===== src/rtl/qk_pkg.sv =====
// Shared definitions for the Q/K MAC sequencer: instruction bit positions and controller states.
package qk_pkg;

  localparam int INST_W   = 19;
  localparam int OFIFO_RD = 16;
  localparam int ADDR_LSB = 12;
  localparam int EXE      = 7;
  localparam int KLD      = 6;
  localparam int QRD      = 5;
  localparam int QWR      = 4;
  localparam int KRD      = 3;
  localparam int KWR      = 2;

  // State names carry a prefix so they do not collide with the bit-index names above.
  typedef enum logic [2:0] {
    ST_IDLE,
    ST_WR_K,
    ST_WR_Q,
    ST_KLD,
    ST_EXE,
    ST_DRN,
    ST_RD
  } state_t;

endpackage


===== src/rtl/qk_rd_pipe.sv =====
// Read-then-use generator: memory read strobe at cycle k, array strobe at k+1, for len reads.
module qk_rd_pipe #(
  parameter int aw = 4
) (
  input  logic          clk,
  input  logic          reset,
  input  logic          i_active,
  input  logic          i_sel,
  input  logic [aw:0]   i_k_len,
  input  logic [aw:0]   i_q_len,
  output logic          o_rd,
  output logic          o_use,
  output logic          o_last,
  output logic [aw-1:0] o_addr
);

  logic [aw:0] r_cnt;
  logic [aw:0] w_len;

  assign w_len  = i_sel ? i_q_len : i_k_len;
  assign o_rd   = i_active && (r_cnt < w_len);
  assign o_use  = i_active && (r_cnt != '0);
  assign o_last = i_active && (r_cnt == w_len);
  assign o_addr = r_cnt[aw-1:0];

  // Restarting at the last cycle lets the next phase begin at count 0 with no gap.
  always_ff @(posedge clk) begin
    if (!reset) begin
      r_cnt <= '0;
    end else if (!i_active || o_last) begin
      r_cnt <= '0;
    end else begin
      r_cnt <= r_cnt + 1'b1;
    end
  end

endmodule


===== src/rtl/qk_mac_sequencer.sv =====
// Job sequencer for the Q/K MAC array: load kmem/qmem, preload K, execute Q, drain, read ofifo.
module qk_mac_sequencer
  import qk_pkg::*;
#(
  parameter int bw    = 8,
  parameter int pr    = 8,
  parameter int aw    = 4,
  parameter int drain = 4
) (
  input  logic              clk,
  input  logic              reset,
  input  logic              start,
  input  logic [aw:0]       k_len,
  input  logic [aw:0]       q_len,
  input  logic [pr*bw-1:0]  in_data,
  input  logic              in_valid,
  output logic              in_ready,
  input  logic              fifo_valid,
  output logic [INST_W-1:0] inst,
  output logic [pr*bw-1:0]  mem_in,
  output logic              busy,
  output logic              done
);

  localparam logic [aw:0] DEPTH      = (aw+1)'(2**aw);
  localparam logic [aw:0] DRAIN_LAST = (aw+1)'(drain-1);

  state_t              r_state, w_state_next;
  logic [aw:0]         r_k_len, w_k_len_next;
  logic [aw:0]         r_q_len, w_q_len_next;
  logic [aw:0]         r_cnt, w_cnt_next;
  logic [INST_W-1:0]   r_inst, w_inst_next;
  logic [pr*bw-1:0]    r_mem_in, w_mem_in_next;
  logic                r_done, w_done_next;

  logic                w_hs;
  logic                w_k_last;
  logic                w_q_last;
  logic                w_pipe_active;
  logic                w_pipe_rd;
  logic                w_pipe_use;
  logic                w_pipe_last;
  logic [aw-1:0]       w_pipe_addr;

  function automatic logic [aw:0] clamp_len(input logic [aw:0] l);
    return ((l == '0) || (l > DEPTH)) ? DEPTH : l;
  endfunction

  assign in_ready = (r_state == ST_WR_K) || (r_state == ST_WR_Q);
  assign busy     = (r_state != ST_IDLE);
  assign inst     = r_inst;
  assign mem_in   = r_mem_in;
  assign done     = r_done;

  assign w_hs          = in_valid && in_ready;
  assign w_k_last      = (r_cnt == r_k_len - 1'b1);
  assign w_q_last      = (r_cnt == r_q_len - 1'b1);
  assign w_pipe_active = (r_state == ST_KLD) || (r_state == ST_EXE);

  qk_rd_pipe #(.aw(aw)) u_rd_pipe (
    .clk      (clk),
    .reset    (reset),
    .i_active (w_pipe_active),
    .i_sel    (r_state == ST_EXE),
    .i_k_len  (r_k_len),
    .i_q_len  (r_q_len),
    .o_rd     (w_pipe_rd),
    .o_use    (w_pipe_use),
    .o_last   (w_pipe_last),
    .o_addr   (w_pipe_addr)
  );

  always_ff @(posedge clk) begin
    if (!reset) begin
      r_state  <= ST_IDLE;
      r_k_len  <= '0;
      r_q_len  <= '0;
      r_cnt    <= '0;
      r_inst   <= '0;
      r_mem_in <= '0;
      r_done   <= 1'b0;
    end else begin
      r_state  <= w_state_next;
      r_k_len  <= w_k_len_next;
      r_q_len  <= w_q_len_next;
      r_cnt    <= w_cnt_next;
      r_inst   <= w_inst_next;
      r_mem_in <= w_mem_in_next;
      r_done   <= w_done_next;
    end
  end

  always_comb begin
    w_state_next = r_state;
    case (r_state)
      ST_IDLE: if (start)                      w_state_next = ST_WR_K;
      ST_WR_K: if (w_hs && w_k_last)           w_state_next = ST_WR_Q;
      ST_WR_Q: if (w_hs && w_q_last)           w_state_next = ST_KLD;
      ST_KLD:  if (w_pipe_last)                w_state_next = ST_EXE;
      ST_EXE:  if (w_pipe_last)                w_state_next = ST_DRN;
      ST_DRN:  if (r_cnt == DRAIN_LAST)        w_state_next = ST_RD;
      ST_RD:   if (fifo_valid && w_q_last)     w_state_next = ST_IDLE;
      default:                                 w_state_next = ST_IDLE;
    endcase
  end

  // Everything computed here lands on the ports one cycle later.
  always_comb begin
    w_inst_next   = '0;
    w_mem_in_next = r_mem_in;
    w_done_next   = 1'b0;
    w_cnt_next    = r_cnt;
    w_k_len_next  = r_k_len;
    w_q_len_next  = r_q_len;
    case (r_state)
      ST_IDLE: begin
        if (start) begin
          w_k_len_next = clamp_len(k_len);
          w_q_len_next = clamp_len(q_len);
          w_cnt_next   = '0;
        end
      end
      ST_WR_K, ST_WR_Q: begin
        if (w_hs) begin
          w_inst_next[(r_state == ST_WR_K) ? KWR : QWR] = 1'b1;
          w_inst_next[ADDR_LSB +: aw] = r_cnt[aw-1:0];
          w_mem_in_next = in_data;
          if ((r_state == ST_WR_K) ? w_k_last : w_q_last) begin
            w_cnt_next = '0;
          end else begin
            w_cnt_next = r_cnt + 1'b1;
          end
        end
      end
      ST_KLD, ST_EXE: begin
        w_inst_next[(r_state == ST_KLD) ? KRD : QRD] = w_pipe_rd;
        w_inst_next[(r_state == ST_KLD) ? KLD : EXE] = w_pipe_use;
        if (w_pipe_rd) begin
          w_inst_next[ADDR_LSB +: aw] = w_pipe_addr;
        end
      end
      ST_DRN: begin
        w_cnt_next = (r_cnt == DRAIN_LAST) ? '0 : r_cnt + 1'b1;
      end
      ST_RD: begin
        w_inst_next[OFIFO_RD] = fifo_valid;
        if (fifo_valid) begin
          if (w_q_last) begin
            w_done_next = 1'b1;
            w_cnt_next  = '0;
          end else begin
            w_cnt_next = r_cnt + 1'b1;
          end
        end
      end
      default: begin
        w_inst_next = '0;
      end
    endcase
  end

endmodule


===== config.mk =====
export PLATFORM = ihp-sg13g2
export DESIGN_NAME = qk_mac_sequencer
export DESIGN_NICKNAME = d
export VERILOG_FILES = /design/src/rtl/qk_pkg.sv /design/src/rtl/qk_rd_pipe.sv /design/src/rtl/qk_mac_sequencer.sv
export SDC_FILE = /design/constraint.sdc
export NUM_CORES = 1
export LEC_CHECK = 0
export BUFFER_PORTS_ARGS = -buffer_cell sg13g2_buf_2
export CAP_MARGIN = 20
export CELL_PAD_IN_SITES_DETAIL_PLACEMENT = 1
export CELL_PAD_IN_SITES_GLOBAL_PLACEMENT = 2
export CORE_MARGIN = 24
export CORE_UTILIZATION = 33
export CTS_CLUSTER_DIAMETER = 200
export CTS_CLUSTER_SIZE = 4
export DETAILED_ROUTE_END_ITERATION = 8
export PLACE_DENSITY_LB_ADDON = 0.25
export SLEW_MARGIN = 20
export SYNTH_ARGS = -nofsm -noshare
export SYNTH_HDL_FRONTEND = slang
export SYNTH_SLANG_ARGS = --single-unit
export TNS_END_PERCENT = 50

===== constraint.sdc =====
create_clock -name clk -period 1.5 [get_ports clk]
set_input_delay 0.075 -clock clk [delete_from_list [all_inputs] [get_ports clk]]
set_output_delay 0.075 -clock clk [all_outputs]
set_load 0.03 [all_outputs]

===== ihp-sg13g2_excerpts/config.mk =====
# Excerpt of ihp-sg13g2/config.mk
# A value set with ?= is a default, which the design's own settings replace.
export DONT_USE_CELLS += \
sg13g2_lgcp_1 \
sg13g2_sighold \
sg13g2_slgcp_1 \
sg13g2_dfrbp_2
export IO_PLACER_V ?= Metal2
export IO_PLACER_H ?= Metal3
export CORE_MARGIN ?= 17.5
export PLACE_DENSITY ?= 0.65
export MIN_ROUTING_LAYER    ?= Metal2
export MAX_ROUTING_LAYER    ?= Metal5

===== ihp-sg13g2_excerpts/tech.lef =====
# Excerpt of ihp-sg13g2/lef/sg13g2_tech.lef
LAYER Metal1
  TYPE ROUTING ;
  DIRECTION HORIZONTAL ;
  PITCH 0.42 ;
  WIDTH 0.16 ;
END Metal1
LAYER Metal2
  TYPE ROUTING ;
  DIRECTION VERTICAL ;
  PITCH 0.48 ;
  WIDTH 0.20 ;
END Metal2
LAYER Metal3
  TYPE ROUTING ;
  DIRECTION HORIZONTAL ;
  PITCH 0.42 ;
  WIDTH 0.20 ;
END Metal3
LAYER Metal4
  TYPE ROUTING ;
  DIRECTION VERTICAL ;
  PITCH 0.48 ;
  WIDTH 0.20 ;
END Metal4
LAYER Metal5
  TYPE ROUTING ;
  DIRECTION HORIZONTAL ;
  PITCH 0.42 ;
  WIDTH 0.20 ;
END Metal5
# Excerpt of ihp-sg13g2/lef/sg13g2_stdcell.lef
SITE CoreSite
  CLASS CORE ;
  SIZE 0.48 BY 3.78 ;
END CoreSite

===== ihp-sg13g2_excerpts/setRC.tcl =====
# Excerpt of ihp-sg13g2/setRC.tcl
# kohm/um and pF/um, for estimates until the routed wires are extracted.
set_layer_rc -layer Metal2 -resistance 2.53519E-03 -capacitance 1.69121E-04
set_layer_rc -layer Metal3 -resistance 1.54329E-03 -capacitance 1.82832E-04
set_layer_rc -layer Metal4 -resistance 6.31424E-04 -capacitance 1.66454E-04
set_layer_rc -layer Metal5 -resistance 6.84051E-04 -capacitance 8.57431E-05
set_wire_rc -signal -resistance 2.07259E-03 -capacitance 1.73072E-04
set_wire_rc -clock -resistance 2.48603E-03 -capacitance 1.44812E-04

===== ihp-sg13g2_excerpts/cells.lib =====
/* Excerpt of the cell library that the flow read, with its values unchanged. Cells: for some kinds
   of gate, the type with the most instances after synthesis of the first run. It also covers part
   of the worst setup path after synthesis of the first run. Delay tables are given for some arcs of
   that path, cut to the rows and columns near its slews and loads. Other cells, attributes and
   tables are omitted. */
/* ihp-sg13g2/lib/sg13g2_stdcell_typ_1p20V_25C.lib */
library (sg13g2_stdcell_typ_1p20V_25C) {
  delay_model : table_lookup;
  capacitive_load_unit (1,pf);
  leakage_power_unit : "1pW";
  time_unit : "1ns";
  voltage_unit : "1V";
  nom_temperature : 25;
  nom_voltage : 1.2;
  operating_conditions (sg13g2_stdcell_typ_1p20V_25C) {
    process : 1;
    temperature : 25;
    voltage : 1.2;
  }
  lu_table_template (TIMING_DELAY_7x7ds1) {
    variable_1 : input_net_transition;
    variable_2 : total_output_net_capacitance;
  }
  cell (sg13g2_a21oi_1) {
    area : 9.072;
    cell_leakage_power : 114.477;
    pin (Y) {
      direction : "output";
      function : "!((A1*A2)+B1)";
      max_capacitance : 0.3;
      timing () {
        related_pin : "A2";
        timing_sense : negative_unate;
        timing_type : combinational;
        cell_rise (TIMING_DELAY_7x7ds1) {
          index_1 ("0.0966, 0.174");
          index_2 ("0.0234, 0.039");
          values ( \
            "0.219637, 0.310125", \
            "0.247476, 0.338835" \
          );
        }
      }
    }
    pin (A1) {
      direction : "input";
      capacitance : 0.00301392;
    }
    pin (A2) {
      direction : "input";
      capacitance : 0.00304949;
    }
    pin (B1) {
      direction : "input";
      capacitance : 0.00287829;
    }
  }
  cell (sg13g2_and2_1) {
    area : 9.072;
    pin (X) {
      direction : "output";
      function : "(A*B)";
      max_capacitance : 0.3;
      timing () {
        related_pin : "B";
        timing_sense : positive_unate;
        timing_type : combinational;
        cell_rise (TIMING_DELAY_7x7ds1) {
          index_1 ("0.174, 0.3294");
          index_2 ("0.001, 0.0234");
          values ( \
            "0.12286, 0.19369", \
            "0.153264, 0.226618" \
          );
        }
      }
    }
    pin (A) {
      direction : "input";
      capacitance : 0.00254256;
    }
    pin (B) {
      direction : "input";
      capacitance : 0.00253612;
    }
  }
  cell (sg13g2_buf_2) {
    area : 9.072;
    pin (X) {
      direction : "output";
      function : "A";
      max_capacitance : 0.6;
      timing () {
        related_pin : "A";
        timing_sense : positive_unate;
        timing_type : combinational;
        cell_rise (TIMING_DELAY_7x7ds1) {
          index_1 ("0.0186, 0.0966");
          index_2 ("0.001, 0.0468, 0.078");
          values ( \
            "0.0560683, 0.126202, 0.169967", \
            "0.0935084, 0.164723, 0.20844" \
          );
        }
      }
    }
    pin (A) {
      direction : "input";
      capacitance : 0.00261926;
    }
  }
  cell (sg13g2_dfrbpq_1) {
    area : 48.9888;
    cell_leakage_power : 510.516;
    pin (Q) {
      direction : "output";
      function : "IQ";
      max_capacitance : 0.3;
      timing () {
        related_pin : "CLK";
        timing_sense : non_unate;
        timing_type : rising_edge;
        cell_rise (TIMING_DELAY_7x7ds1) {
          index_1 ("0.0186, 0.0966, 0.174");
          index_2 ("0.001, 0.0234");
          values ( \
            "0.156312, 0.221556", \
            "0.193883, 0.259702", \
            "0.219552, 0.28525" \
          );
        }
      }
    }
    pin (CLK) {
      direction : "input";
      capacitance : 0.00276968;
    }
    pin (D) {
      direction : "input";
      capacitance : 0.00141962;
    }
    pin (RESET_B) {
      direction : "input";
      capacitance : 0.00508666;
    }
    ff (IQ,IQN) {
      clear : "RESET_B'";
      clocked_on : "CLK";
      next_state : "D";
    }
  }
  cell (sg13g2_nand2_1) {
    area : 7.2576;
    cell_leakage_power : 81.2456;
    pin (Y) {
      direction : "output";
      function : "!(A*B)";
      max_capacitance : 0.3;
    }
    pin (A) {
      direction : "input";
      capacitance : 0.00288593;
    }
    pin (B) {
      direction : "input";
      capacitance : 0.00297812;
    }
  }
  cell (sg13g2_nand2b_1) {
    area : 9.072;
    pin (Y) {
      direction : "output";
      function : "!(!A_N*B)";
      max_capacitance : 0.3;
      timing () {
        related_pin : "A_N";
        timing_sense : positive_unate;
        timing_type : combinational;
        cell_rise (TIMING_DELAY_7x7ds1) {
          index_1 ("0.0186, 0.0966");
          index_2 ("0.001, 0.0234, 0.039");
          values ( \
            "0.0520899, 0.117563, 0.161084", \
            "0.0854411, 0.151485, 0.195193" \
          );
        }
      }
    }
    pin (A_N) {
      direction : "input";
      capacitance : 0.00224218;
    }
    pin (B) {
      direction : "input";
      capacitance : 0.00302537;
    }
  }
}

# ---- Word-level counts from Yosys, hierarchy flattened
# Cells that the tools add are included.
dict set report totals {
  reg_bits 107
  input_bits 79
  out_inout_bits 86
  word_cells 107
}
dict set report op_classes {
  add_sub_neg 4
  magnitude_cmp 9
  eq_ne 19
  muxes 35
  n_bitwise 2
  reduce_logical 30
}
# cell n
set op_table {}
lappend op_table {{5-bit two-way mux} 9}
lappend op_table {{16-bit one-hot mux with 2 select lines} 1}
lappend op_table {{3-bit two-way mux} 9}
lappend op_table {{3-bit one-hot mux with 7 select lines} 1}
lappend op_table {{5-bit one-hot mux with 4 select lines} 1}
lappend op_table {{19-bit bitwise AND} 1}
lappend op_table {{19-bit bitwise mux} 1}
lappend op_table {{19-bit two-way mux} 1}
lappend op_table {{3-bit by 6-bit less-than comparator with 1-bit output (second input constant)} 3}
lappend op_table {{1-bit demux with 5-bit select} 3}
lappend op_table {{5-bit equality test} 3}
lappend op_table {{2-bit != test (second input constant)} 6}
lappend op_table {{5-bit by 1-bit adder with 5-bit output (second input constant)} 2}
lappend op_table {{5-bit > comparator (second input constant)} 2}
lappend op_table {{1-bit logical AND} 10}
lappend op_table {{5-bit zero test} 2}
lappend op_table {{5-bit by 1-bit subtractor with 5-bit output (second input constant)} 2}
lappend op_table {{3-bit equality test (second input constant)} 3}
lappend op_table {{3-bit by 1-bit greater-or-equal comparator with 1-bit output (second input constant)} 3}
lappend op_table {{7-bit AND reduction} 1}
lappend op_table {{3-bit by 2-bit equality test with 1-bit output (second input constant)} 2}
lappend op_table {{1-bit two-way mux} 6}
lappend op_table {{2-bit by 1-bit != test with 1-bit output (second input constant)} 3}
lappend op_table {{2-bit OR reduction} 3}
lappend op_table {{16 further kinds} 21}

# ---- Longest topological paths before layout
# Gate-level depths: netlist of the first run.
dict set report logic_depth {
  word_depth 10
  depth_mapped 9
  mapped_depth_nobuf 7
}

# ---- Cells and area by module
# From an unflattened synthesis of the first run, not the netlist that was laid out.
dict set report unflattened {
  cells_unflattened 555
  hier_area_um2 9264.1
}
# module n_inst cells_per_inst area_per_inst_um2
set by_module_without_submodules {}
lappend by_module_without_submodules {qk_mac_sequencer 1 497 8465.8}
lappend by_module_without_submodules {qk_rd_pipe 1 58 798.3}

# ---- Worst setup path before layout of the first run
# Ideal clock, no wire load.
dict set report synth_timing {
  kind {reg-to-reg}
  from {reg r_state[1]}
  to {reg r_mem_in[27] (netlist: mem_in[27])}
  arrival_ns 1.266
  t_required_ns 1.374
  path_slack_ns 0.108
  path_stages_with_launch 10
  path_buffers 4
  period_less_slack_ns 1.392
  cell_sequence {dfrbpq_1 -> buf_16 -> nand2b_1 -> a21oi_1 -> and2_1 -> buf_1 -> buf_2 -> buf_2 -> nand2b_1 -> a21oi_1}
}
dict set report synth_between {
  elab_chain_len 4
  word_cells_on_any_way 6
  cone_classes {eq/ne: 2; reduce/logical: 4}
}
# item line
set synth_rtl {}
lappend synth_rtl {{start, declared} qk_mac_sequencer.sv:28} ;# state_t r_state, w_state_next;
lappend synth_rtl {{start signal, assigned} qk_mac_sequencer.sv:83} ;# r_state <= w_state_next;
lappend synth_rtl {{3-bit by 1-bit equality test with 1-bit output or 3-bit by 2-bit equality test with 1-bit output (tied branches)} qk_mac_sequencer.sv:49} ;# assign in_ready = (r_state == ST_WR_K) || (r_state == ST_WR_Q);
lappend synth_rtl {{1-bit logical OR *} qk_mac_sequencer.sv:49}
lappend synth_rtl {{net in_ready} qk_mac_sequencer.sv:17} ;# output logic in_ready,
lappend synth_rtl {{1-bit logical AND *} qk_mac_sequencer.sv:55} ;# assign w_hs = in_valid && in_ready;
lappend synth_rtl {{2-bit AND reduction (no line) *} --}
lappend synth_rtl {{end signal, assigned} qk_mac_sequencer.sv:88} ;# r_mem_in <= w_mem_in_next;
lappend synth_rtl {{end, declared} qk_mac_sequencer.sv:33} ;# logic [pr*bw-1:0] r_mem_in, w_mem_in_next;
# The timed path passes the listed nets; every way through them passes the cells marked *.
# A chain may end at the register's enable or synchronous reset.

# ---- Worst setup path in the final report of the first run
dict set report layout_timing {
  from {reg r_state[0]}
  to {reg r_inst[3] (netlist: inst[3])}
}
dict set report layout_between {
  elab_chain_len 9
  word_cells_on_any_way 35
  cone_classes {order compare: 7; eq/ne: 4; mux: 13; bitwise: 1; reduce/logical: 10}
}
# item line
set layout_rtl {}
lappend layout_rtl {{3-bit by 2-bit equality test with 1-bit output} --}
lappend layout_rtl {{3-bit two-way mux} qk_mac_sequencer.sv:136} ;# w_inst_next[(r_state == ST_KLD) ? KRD : QRD] = w_pipe_rd;
lappend layout_rtl {{3-bit by 6-bit less-than comparator with 1-bit output (implied by the code) or 3-bit by 1-bit greater-or-equal comparator with 1-bit output (tied branches)} qk_mac_sequencer.sv:136}
lappend layout_rtl {{1-bit logical AND (implied by the code)} qk_mac_sequencer.sv:136}
lappend layout_rtl {{1-bit two-way mux} qk_mac_sequencer.sv:136}
lappend layout_rtl {{1-bit demux with 5-bit select} qk_mac_sequencer.sv:136}
lappend layout_rtl {{19-bit bitwise AND (no line)} --}
lappend layout_rtl {{19-bit bitwise mux} qk_mac_sequencer.sv:137} ;# w_inst_next[(r_state == ST_KLD) ? KLD : EXE] = w_pipe_use;
lappend layout_rtl {{16-bit one-hot mux with 2 select lines *} qk_mac_sequencer.sv:115} ;# case (r_state)
lappend layout_rtl {{end signal, assigned} qk_mac_sequencer.sv:87} ;# r_inst <= w_inst_next;
lappend layout_rtl {{end, declared} qk_mac_sequencer.sv:32} ;# logic [INST_W-1:0] r_inst, w_inst_next;
# Mark *: on every way between the ends. The rest lies on a longest branch, timed or not.

# ---- The excerpt's cells in the synthesized netlist of the first run
# cell_type n area_um2
set synth_cells_by_type {}
lappend synth_cells_by_type {dfrbpq_1 99 4849.9}
lappend synth_cells_by_type {a21oi_1 87 789.3}
lappend synth_cells_by_type {nand2_1 83 602.4}
lappend synth_cells_by_type {nand2b_1 75 680.4}
lappend synth_cells_by_type {buf_2 22 199.6}
lappend synth_cells_by_type {and2_1 11 99.8}
lappend synth_cells_by_type {{types not in the excerpt (30)} 207 2139.1}
lappend synth_cells_by_type {{all cells} 584 9360.4}

# ---- Cell delays on the worst setup path before layout of the first run
# Ideal clock, no wire load.
dict set report synth_path_start {
  kind {reg-to-reg}
  launch_clock_arrival_ns 0.0000
}
# cell_type arc edge_in_out input_slew_ns fanout load_cap_pF arc_delay_ns
set synth_arcs {}
lappend synth_arcs {dfrbpq_1 {CLK -> Q} {rise -> rise} 0.0000 2 0.0198 0.2020}
lappend synth_arcs {buf_16 {A -> X} {rise -> rise} 0.0893 10 0.0344 0.0968}
lappend synth_arcs {nand2b_1 {B -> Y} {rise -> fall} 0.0258 6 0.0182 0.1137}
lappend synth_arcs {a21oi_1 {A2 -> Y} {fall -> rise} 0.1159 2 0.0326 0.2800}
lappend synth_arcs {and2_1 {B -> X} {rise -> rise} 0.2932 1 0.0023 0.1504}
lappend synth_arcs {buf_1 {A -> X} {rise -> rise} 0.0313 3 0.0076 0.0745}
lappend synth_arcs {buf_2 {A -> X} {rise -> rise} 0.0415 10 0.0265 0.1063}
lappend synth_arcs {buf_2 {A -> X} {rise -> rise} 0.0651 10 0.0227 0.1120}
lappend synth_arcs {nand2b_1 {A_N -> Y} {rise -> rise} 0.0585 1 0.0031 0.0753}
lappend synth_arcs {a21oi_1 {A2 -> Y} {rise -> fall} 0.0449 1 0.0014 0.0553}
dict set report synth_path_end {
  arrival_ns 1.2662
  t_required_ns 1.3740
  path_slack_ns 0.1078
}

==> metrics.yaml, run 1 <==
ios: 165
min_period_ps: 1470
layoutNonFillerInstCount: 977
die-width_um: 216
io_buffers: 156
cts_tree: "done"
use_metal4_pct: 0
metal2_usage_pct: 18.3
place_inst: 869
rsz0062_at_grt: "true"
dr.pass1.iters: 4
ys_seq_elements: 99
max_clock_freq_mhz: 681
grtUsagemetal3_pct: 11.2
cts_sinks: 99
synth_cell_types: 36
cp-start-kind: "register"
crit_start: "r_state[0]$_SDFFE_PN0P_"
ys.flop_type: "dfrbpq_1"
synthToLayoutAreaGrowth_pct: 47.1
cp-end-kind: "register"
yosysSeqAreaShare_pct: 51.8
fanout_violations: 1
leakagePower_nw: 848
h-tree-depth: 4
path_depth: 10
clockBufferDepth: 2
fin_skew_ps: 4.92
r2r_cells: 10
crit_top_cell: "o21ai_1"
slowest_delay_ps: 210
grt_pass1_wl_um: 38800
pre_cts_ws_ps: -5.24
fin_crit_sh_pct: 98.0
wirelength_um: 25600
drt_iter0_drc: 184
path_cells: "nor2_2 > buf_2 > nand3_1 > buf_1 > a21oi_2 > buf_1 > o21ai_1 > o21ai_1 > o21ai_1 > nor3_1"
synth_top_area_cell: "dfrbpq_1"
antenna_found_initial: 0
relSlewSlack_pct: 88.8
reg2reg_to: "inst[3]$_SDFF_PN0_"
multi_input_area_um2: 3850
clk_pin_slew_worst_paths_ps: 30
cts-buffers-inserted: 17
grt.busiest_layer: "Metal2"
postSynthAreaPerCell_um2: 16.0
ys.warnings.count: 1
seq_area_um2: 4860
grt_pass1_vias: 5328
cp.required_ps: 1670
core_area_um2: 27300
crit_arrival_ps: 1640
vias: 4949
synth.area.top_cells: "dfrbpq_1 52%, a21oi_1 8.4%, nand2b_1 7.3%"
timing.rr.start: "r_state[0]$_SDFFE_PN0P_"
wire_per_inst_um: 26.2
hold_slack_ps: 16.9
gr-usage-all-layers_pct: 7.19
synth_most_common_cell: "dfrbpq_1"
gr-total-overflow: 0
worst_pin_slew_ps: 281
design.die.area_um2: 46800
tap_cells: 0
hp-start: "q_len[0]"
grt_max_degree: 17
final-hold-violation-count: 0
drc_errors: 0
num_rows: 43
drv_slew: 0
cp_top_family: "compound AO/OA/AOI/OAI gates"
clk_latency_ps: 300
worst-path-max-fanout: 7
ys_top_cells_by_count: "99 x dfrbpq_1, 87 x a21oi_1, 83 x nand2_1"
antenna_cells: 0
drive_gt1_share_pct: 21.6
ff2ff_setup_slack_ps: 30
max_cap_viol_count: 0
setup_viol: 0
final_net_count: 1045
netlist.area_leader.share_pct: 51.8
root_buffer: "buf_8"
violations: "fanout limit"
syn-cell-area_um2: 9360
fillers: 1887
critical_path_class: "reg2reg"
powerDensity_nw_per_um2: 662
post_drt_via_cell_ratio: 5.07
critPathBufInv: 3
synthCells: 584
slowest_stage: "dfrbpq_2"
hp-class: "in2reg"
place_congestion: 0.550
dp_hpwl_um: 20000
crit_end: "inst[3]$_SDFF_PN0_"
setup_ws_ps: 30.6
status: "finished, violations left"
die-height_um: 216
initial_core_util_pct: 34.3
ir_drop_v: 0.00556
ant_nets: 0
==> cells in the final DEF (no fill, tap or decap), drive strengths merged, types with 7 or more instances in the layout <==
cell type	n
buf	262
tiehi	99
dfrbpq	99
a21oi	89
nand2	84
nand2b	75
dlygate4sd3	70
inv	31
nor3	20
nor2	20
o21ai	19
nand3	16
nor2b	12
and2	11
tielo	8
xnor2	7
xor2	7
mux2	7
==> logic make-up after synthesis <==
logic type             synth area share [%]
AND/OR/NAND/NOR                        25.1
AO/OA/AOI/OAI                          12.1
other                                 0.155
XOR/XNOR                               2.17
buffers and inverters                  7.23
flip-flops                             51.8
multiplexers                           1.36
==> tightest hold or removal path, delay by kind of cell <==
family	cells	cell delay, ps
buffers and inverters	2	90
AND/OR/NAND/NOR	2	70
AO/OA/AOI/OAI	1	40
==> sequential cells by signal (all words and copies together) (netlist names) <==
register         flops
r_state              3
r_k_len              5
mem_in              64
done                 1
inst                11
r_cnt                5
u_rd_pipe.r_cnt      5
r_q_len              5
==> what timing repair did <==
| action | in CTS | in global routing |
|---|---|---|
| endpoints found under the setup margin | 7 | 60 |
| endpoints found under the hold margin | 71 | 0 |
| setup buffers | 1 | 7 |
| gates resized for setup | 3 | 18 |
| hold buffers | 70 | 0 |
| pin swaps | 1 | 11 |
==> through the flow <==
| stage | TNS [ps] | instance area (um^2) | utilization, % | total power [mW] |
|---|---|---|---|---|
| 5_1_grt | -473 | 13800 | 50.4 | 9.51 |
| 3_3_place_gp | 0 | 11700 | 42.7 | 6.42 |
| 4_1_cts | 0 | 13700 | 50.0 | 9.10 |
| 3_5_place_dp | -8.09 | 11700 | 42.7 | 6.49 |
| 2_1_floorplan | 0 | 10100 | - | 5.73 |
| 6_report | 0 | 13800 | 50.4 | 9.11 |
==> area by class of cell <==
type | instances | area share (%)
Sequential cell | 99 | 35.3
Multi-Input combinational cell | 408 | 27.9
Clock buffer | 17 | 5.44
Tie cell | 107 | 5.64
Clock inverter | 13 | 0.514
Inverter | 18 | 0.725
Timing Repair Buffer | 315 | 24.5
==> layer usage <==
layer | wire (um) | part of all wire (%) | vias up
Metal1 | - | - | 2683
Metal4 | 267 | 1.0 | 0
Metal5 | 0 | 0 | -
Metal3 | 10700 | 42 | 38
Metal2 | 14600 | 57 | 2228
==> power by group <==
part	internal, mW	switching, mW
logic	1.11	1.30
clock network	1.62	0.814
registers	4.10	0.173
total	6.83	2.28
==> worst min path at each step <==
stage	end	slack [ps]	cells past startpoint
after floorplan	inst[2]$_SDFF_PN0_	170	2
after global placement	mem_in[46]$_SDFFE_PN0P_	250	3
after detailed placement	mem_in[31]$_SDFFE_PN0P_	250	3
after CTS	r_q_len[0]$_SDFFE_PN0P_	7	5
after global routing	r_k_len[0]$_SDFFE_PN0P_	6	5
final	r_q_len[0]$_SDFFE_PN0P_	20	5
Note: power is estimated with default switching activity, not from simulation.
==> run 2: changes to the inputs <==
Settings changed: PLACE_DENSITY_LB_ADDON 0.25 to 0.12.
==> run 2 against run 1 <==
Effect of this change: the flow still finishes with violations (fanout limit); total power increased by 0.33%; critical path depth decreased by 1; largest power group unchanged; clock skew increased by 2.1 ps; worst setup slack improved by 42 ps; sequential power about the same; clock power about the same; critical endpoint is now r_state[0]$_SDFFE_PN0P_; utilization increased by 0.27 points; sequential share of layout area decreased by 0.20 points; via count increased by 1.2%; hold slack got worse by 3.2 ps; clock-buffer cell count unchanged; critical path type unchanged.
==> metrics.yaml, run 2 (synthesized netlist as in run 1, its figures left out) <==
status: "finished, violations left"
clk_latency_ps: 300
power_frac_seq_pct: 46.7
fin_skew_ps: 7.01
metal2Wirelength_um: 14000
fin_crit_sh_pct: 95.1
cp_top_family: "simple AND/OR/NAND/NOR gates"
hp-class: "in2reg"
post_drt_via_cell_ratio: 5.09
final-hold-violation-count: 0
synthToLayoutAreaGrowth_pct: 47.9
powerDensity_nw_per_um2: 660
dr.pass1.iters: 4
cts_tree: "done"
final_net_count: 1052
violations: "fanout limit"
grt_pass1_vias: 5459
cp-end-kind: "register"
rsz0062_at_grt: "true"
critical_path_class: "reg2reg"
wl_metal4_um: 447
max_cap_viol_count: 0
path_cells: "nor2_2 > buf_2 > a21oi_2 > or3_1 > a22oi_1 > buf_2 > nand4_1 > mux2_1 > o21ai_1"
max_clock_freq_mhz: 701
drv_slew: 0
clk_pin_slew_worst_paths_ps: 30
cts_sinks: 99
utilization_pct: 50.7
grt_pass1_wl_um: 38500
fanout_violations: 1
setup-tns-final_ps: 0
clockBufferDepth: 2
largest_register_ffs: 64
core_area_um2: 27300
p_sw_mw: 2.29
wirelength_um: 25400
die-height_um: 216
die-width_um: 216
place_congestion: 0.551
clkPwrFrac_pct: 26.8
hold_slack_ps: 13.7
total_power_mw: 9.14
fillers: 1869
intPower_mw: 6.85
dp_hpwl_um: 20000
final_common_cell: "buf_2"
vias: 5007
relSlewSlack_pct: 88.9
gr-usage-all-layers_pct: 7.14
drt_iter0_drc: 198
crit_arrival_ps: 1600
cp.required_ps: 1680
ant_nets: 0
worst-path-max-fanout: 7
root_buffer: "buf_8"
worst_pin_slew_ps: 279
cp-start-kind: "register"
crit_top_cell: "buf_2"
setup_viol: 0
num_rows: 43
metal3_length_um: 10900
wire_per_inst_um: 25.8
tap_cells: 0
antenna_cells: 0
h-tree-depth: 4
cts-buffers-inserted: 17
initial_core_util_pct: 34.3
final_cell_mix: "173 x buf_2, 99 x tiehi, 96 x dfrbpq_1"
design.die.area_um2: 46800
antenna_found_initial: 0
slowest_stage: "dfrbpq_2"
ios: 165
slowest_delay_ps: 200
critPathBufInv: 2
gr-total-overflow: 0
drive_gt1_share_pct: 22.3
io_buffers: 156
grt_max_degree: 17
min_period_ps: 1430
leakagePower_nw: 843
combPwrFrac_pct: 26.6
drc_errors: 0
ir_drop_v: 0.0147
swShare_pct: 25.1
run 2: cell count changes in the layout (fill, tap and decap cells not counted), sizes merged:
cell and delta:
buf +5, dlygate4sd3 +2
run 2: path summary, 6_finish.rpt:
check / startpoint / end / slack (ps) / cells past startpoint
worst max-delay path: r_state[0]$_SDFFE_PN0P_ / r_state[0]$_SDFFE_PN0P_ / 70 / 9
worst min-delay path: k_len[1] / r_k_len[1]$_SDFFE_PN0P_ / 10 / 5
worst max register to register: r_state[0]$_SDFFE_PN0P_ / r_state[0]$_SDFFE_PN0P_ / 70 / 9
worst min register to register: mem_in[58]$_SDFFE_PN0P_ / mem_in[58]$_SDFFE_PN0P_ / 300 / 2
run 2: worst min-delay path, cell delays in order:
cell and delay, ps:
buf_2 60, inv_1 30, nor3_1 40, a21oi_1 40, nor2_1 30
run 2: per-layer routing:
metal | global-route usage [%] | share of wire, % | up-vias
Metal1 | - | - | 2688
Metal2 | 18.2 | 55 | 2262
Metal3 | 11.0 | 43 | 57
Metal4 | 0.203 | 1.8 | 0
Metal5 | 0 | 0 | -
run 2: final cells by class:
cell class	instances	area (um^2)	share of cell area [%]
inverter	18	99.8	0.721
sequential	99	4860	35.1
tie	107	777	5.61
multi-input combinational	408	3860	27.8
clock buffer	17	749	5.41
timing repair buffer	322	3440	24.8
clock inverter	13	70.8	0.511
run 2: power by group through the flow:
stage	Combinational [mW]	Sequential, mW	Clock, mW
4_1_cts	2.36	4.27	2.53
2_1_floorplan	1.21	4.51	0
5_1_grt	2.64	4.30	2.61
3_3_place_gp	2.17	4.29	0
3_5_place_dp	2.22	4.30	0
6_report	2.43	4.26	2.45
run 2: through the flow:
stage | cell area, um^2 | setup slack [ps] | std cells
final | 13800 | 72.8 | 984
after CTS | 13700 | -2.21 | 975
after global placement | 11700 | 40.4 | 870
after detailed placement | 11700 | -77.2 | 871
after floorplan | 10100 | 108 | 689
after global routing | 13800 | -35.5 | 984
run 2: timing repair:
item	4_1_cts	5_1_grt
pin swaps	1	13
hold buffers	72	0
hold endpoints to repair	74	0
endpoints found under the setup margin	40	56
resized for setup	1	20
setup buffers	2	9
==> run 3: changes to the inputs <==
Settings changed: MAX_ROUTING_LAYER set to Metal4.
==> run 3 against run 2 <==
Effect of this change: maximum frequency barely moved; final cell count is the same; final area stayed put; combinational power about the same; sequential share of layout area unchanged; the run still ends with fanout limit unresolved; non-clock buffer count did not move; critical path type unchanged; largest cell class unchanged; die area unchanged; global-route usage up 2.7 points; flip-flop and latch count is the same.
==> metrics.yaml, run 3 (synthesized netlist as in run 1, its figures left out) <==
status: "finished, violations left"
violations: "fanout limit"
fin_skew_ps: 6.48
critical_path_class: "reg2reg"
drv_slew: 0
leakagePower_nw: 843
hp-start: "k_len[1]"
final_cell_mix: "173 x buf_2, 99 x tiehi, 96 x dfrbpq_1"
final_common_cell: "buf_2"
die-width_um: 216
fin_crit_sh_pct: 95.2
dp_hpwl_um: 20000
min_path_cells: 5
fanout_violations: 1
ir_drop_v: 0.0147
worst-path-max-fanout: 7
gr-total-overflow: 0
min_to: "r_k_len[1]$_SDFFE_PN0P_"
ff2ff_setup_slack_ps: 70
postPlaceCellArea_um2: 11700
num_rows: 43
grt_max_degree: 17
crit_arrival_ps: 1600
timing.rr.start: "r_state[0]$_SDFFE_PN0P_"
max_clock_freq_mhz: 701
max_cap_viol_count: 0
drc_errors: 0
wire_per_inst_um: 25.8
antenna_cells: 0
drt_iter0_drc: 194
root_buffer: "buf_8"
h-tree-depth: 4
grt_pass1_wl_um: 38600
cts_tree: "done"
seq_area_um2: 4860
final-hold-violation-count: 0
grt_pass1_vias: 5492
ant_nets: 0
wirelength_um: 25400
r2r_cells: 9
post_drt_via_cell_ratio: 5.08
io_buffers: 156
final_net_count: 1052
cp-end-kind: "register"
tap_cells: 0
core_area_um2: 27300
cts-buffers-inserted: 17
fillers: 1869
worst_pin_slew_ps: 289
drive_gt1_share_pct: 22.3
ios: 165
multi_input_area_um2: 3860
clockBufferDepth: 2
place_congestion: 0.686
initial_core_util_pct: 34.3
die-height_um: 216
fin_area_um2: 13800
setup_viol: 0
design.die.area_um2: 46800
min_period_ps: 1430
cp.required_ps: 1680
gr-usage-all-layers_pct: 9.88
rsz0062_at_grt: "true"
largest_register_ffs: 64
cp-start-kind: "register"
antenna_found_initial: 0
setup-tns-final_ps: 0
dr.pass1.iters: 4
clk_latency_ps: 300
reg2reg_to: "r_state[0]$_SDFFE_PN0P_"
synthToLayoutAreaGrowth_pct: 47.9
cts_sinks: 99
relSlewSlack_pct: 88.5
powerDensity_nw_per_um2: 660
hp-class: "in2reg"
clk_pin_slew_worst_paths_ps: 30
vias: 4997
## run 3: worst max-delay path, cell delays in order (launching register included)
cell and delay (ps):
dfrbpq_2 200, nor2_2 150, buf_1 110, and3_1 140
o21ai_1 80, a22oi_1 160, buf_2 130, nand4_1 140
mux2_1 150, o21ai_1 40
## run 3: power breakdown
group | switching (mW) | internal, mW | total (mW)
combinational | 1.30 | 1.13 | 2.43
clock | 0.828 | 1.62 | 2.45
sequential | 0.167 | 4.10 | 4.26
## run 3: worst max path at each step
stage	startpoint	to	slack (ps)
global route	r_state[0]$_SDFFE_PN0P_	inst[12]$_SDFF_PN0_	-40
CTS	r_state[0]$_SDFFE_PN0P_	r_state[0]$_SDFFE_PN0P_	-2
floorplan	r_state[1]$_SDFFE_PN0P_	mem_in[27]$_SDFFE_PN0P_	110
finish	r_state[0]$_SDFFE_PN0P_	r_state[0]$_SDFFE_PN0P_	70
global placement	r_state[0]$_SDFFE_PN0P_	r_state[0]$_SDFFE_PN0P_	40
detailed placement	r_state[1]$_SDFFE_PN0P_	mem_in[29]$_SDFFE_PN0P_	-80
## run 3: timing repair
| action | in CTS | in global routing |
|---|---|---|
| hold endpoints to repair | 74 | 0 |
| setup buffers | 2 | 9 |
| endpoints found under the setup margin | 40 | 62 |
| hold buffers | 72 | 0 |
| resized for setup | 1 | 20 |
| pin swaps | 1 | 13 |
## run 3: metrics by stage
| stage | hold slack (ps) | cells | util [%] | total power [mW] | setup slack [ps] |
|---|---|---|---|---|---|
| global placement | 246 | 870 | 42.8 | 6.46 | 40.4 |
| floorplan | 169 | 689 | - | 5.73 | 108 |
| finish | 14.4 | 984 | 50.7 | 9.14 | 72.7 |
| CTS | 0.00416 | 975 | 50.2 | 9.15 | -2.21 |
| detailed placement | 251 | 871 | 42.8 | 6.52 | -77.2 |
| global route | 14.6 | 984 | 50.7 | 9.55 | -35.5 |
## run 3: metal layers
layer / global-route usage [%] / up-vias / routed length [um]
Metal1: - / 2689 / -
Metal2: 18.2 / 2245 / 14000
Metal3: 11.0 / 63 / 10900
Metal4: 0.203 / 0 / 452
Metal5: - / - / 0
## run 3: area by class of cell
cell class	count	area share, %
tie cells	107	5.61
flip-flops and latches	99	35.1
clock buffers	17	5.41
multi-input cells	408	27.8
inverters	18	0.721
repair buffers	322	24.8
clock inverters	13	0.511
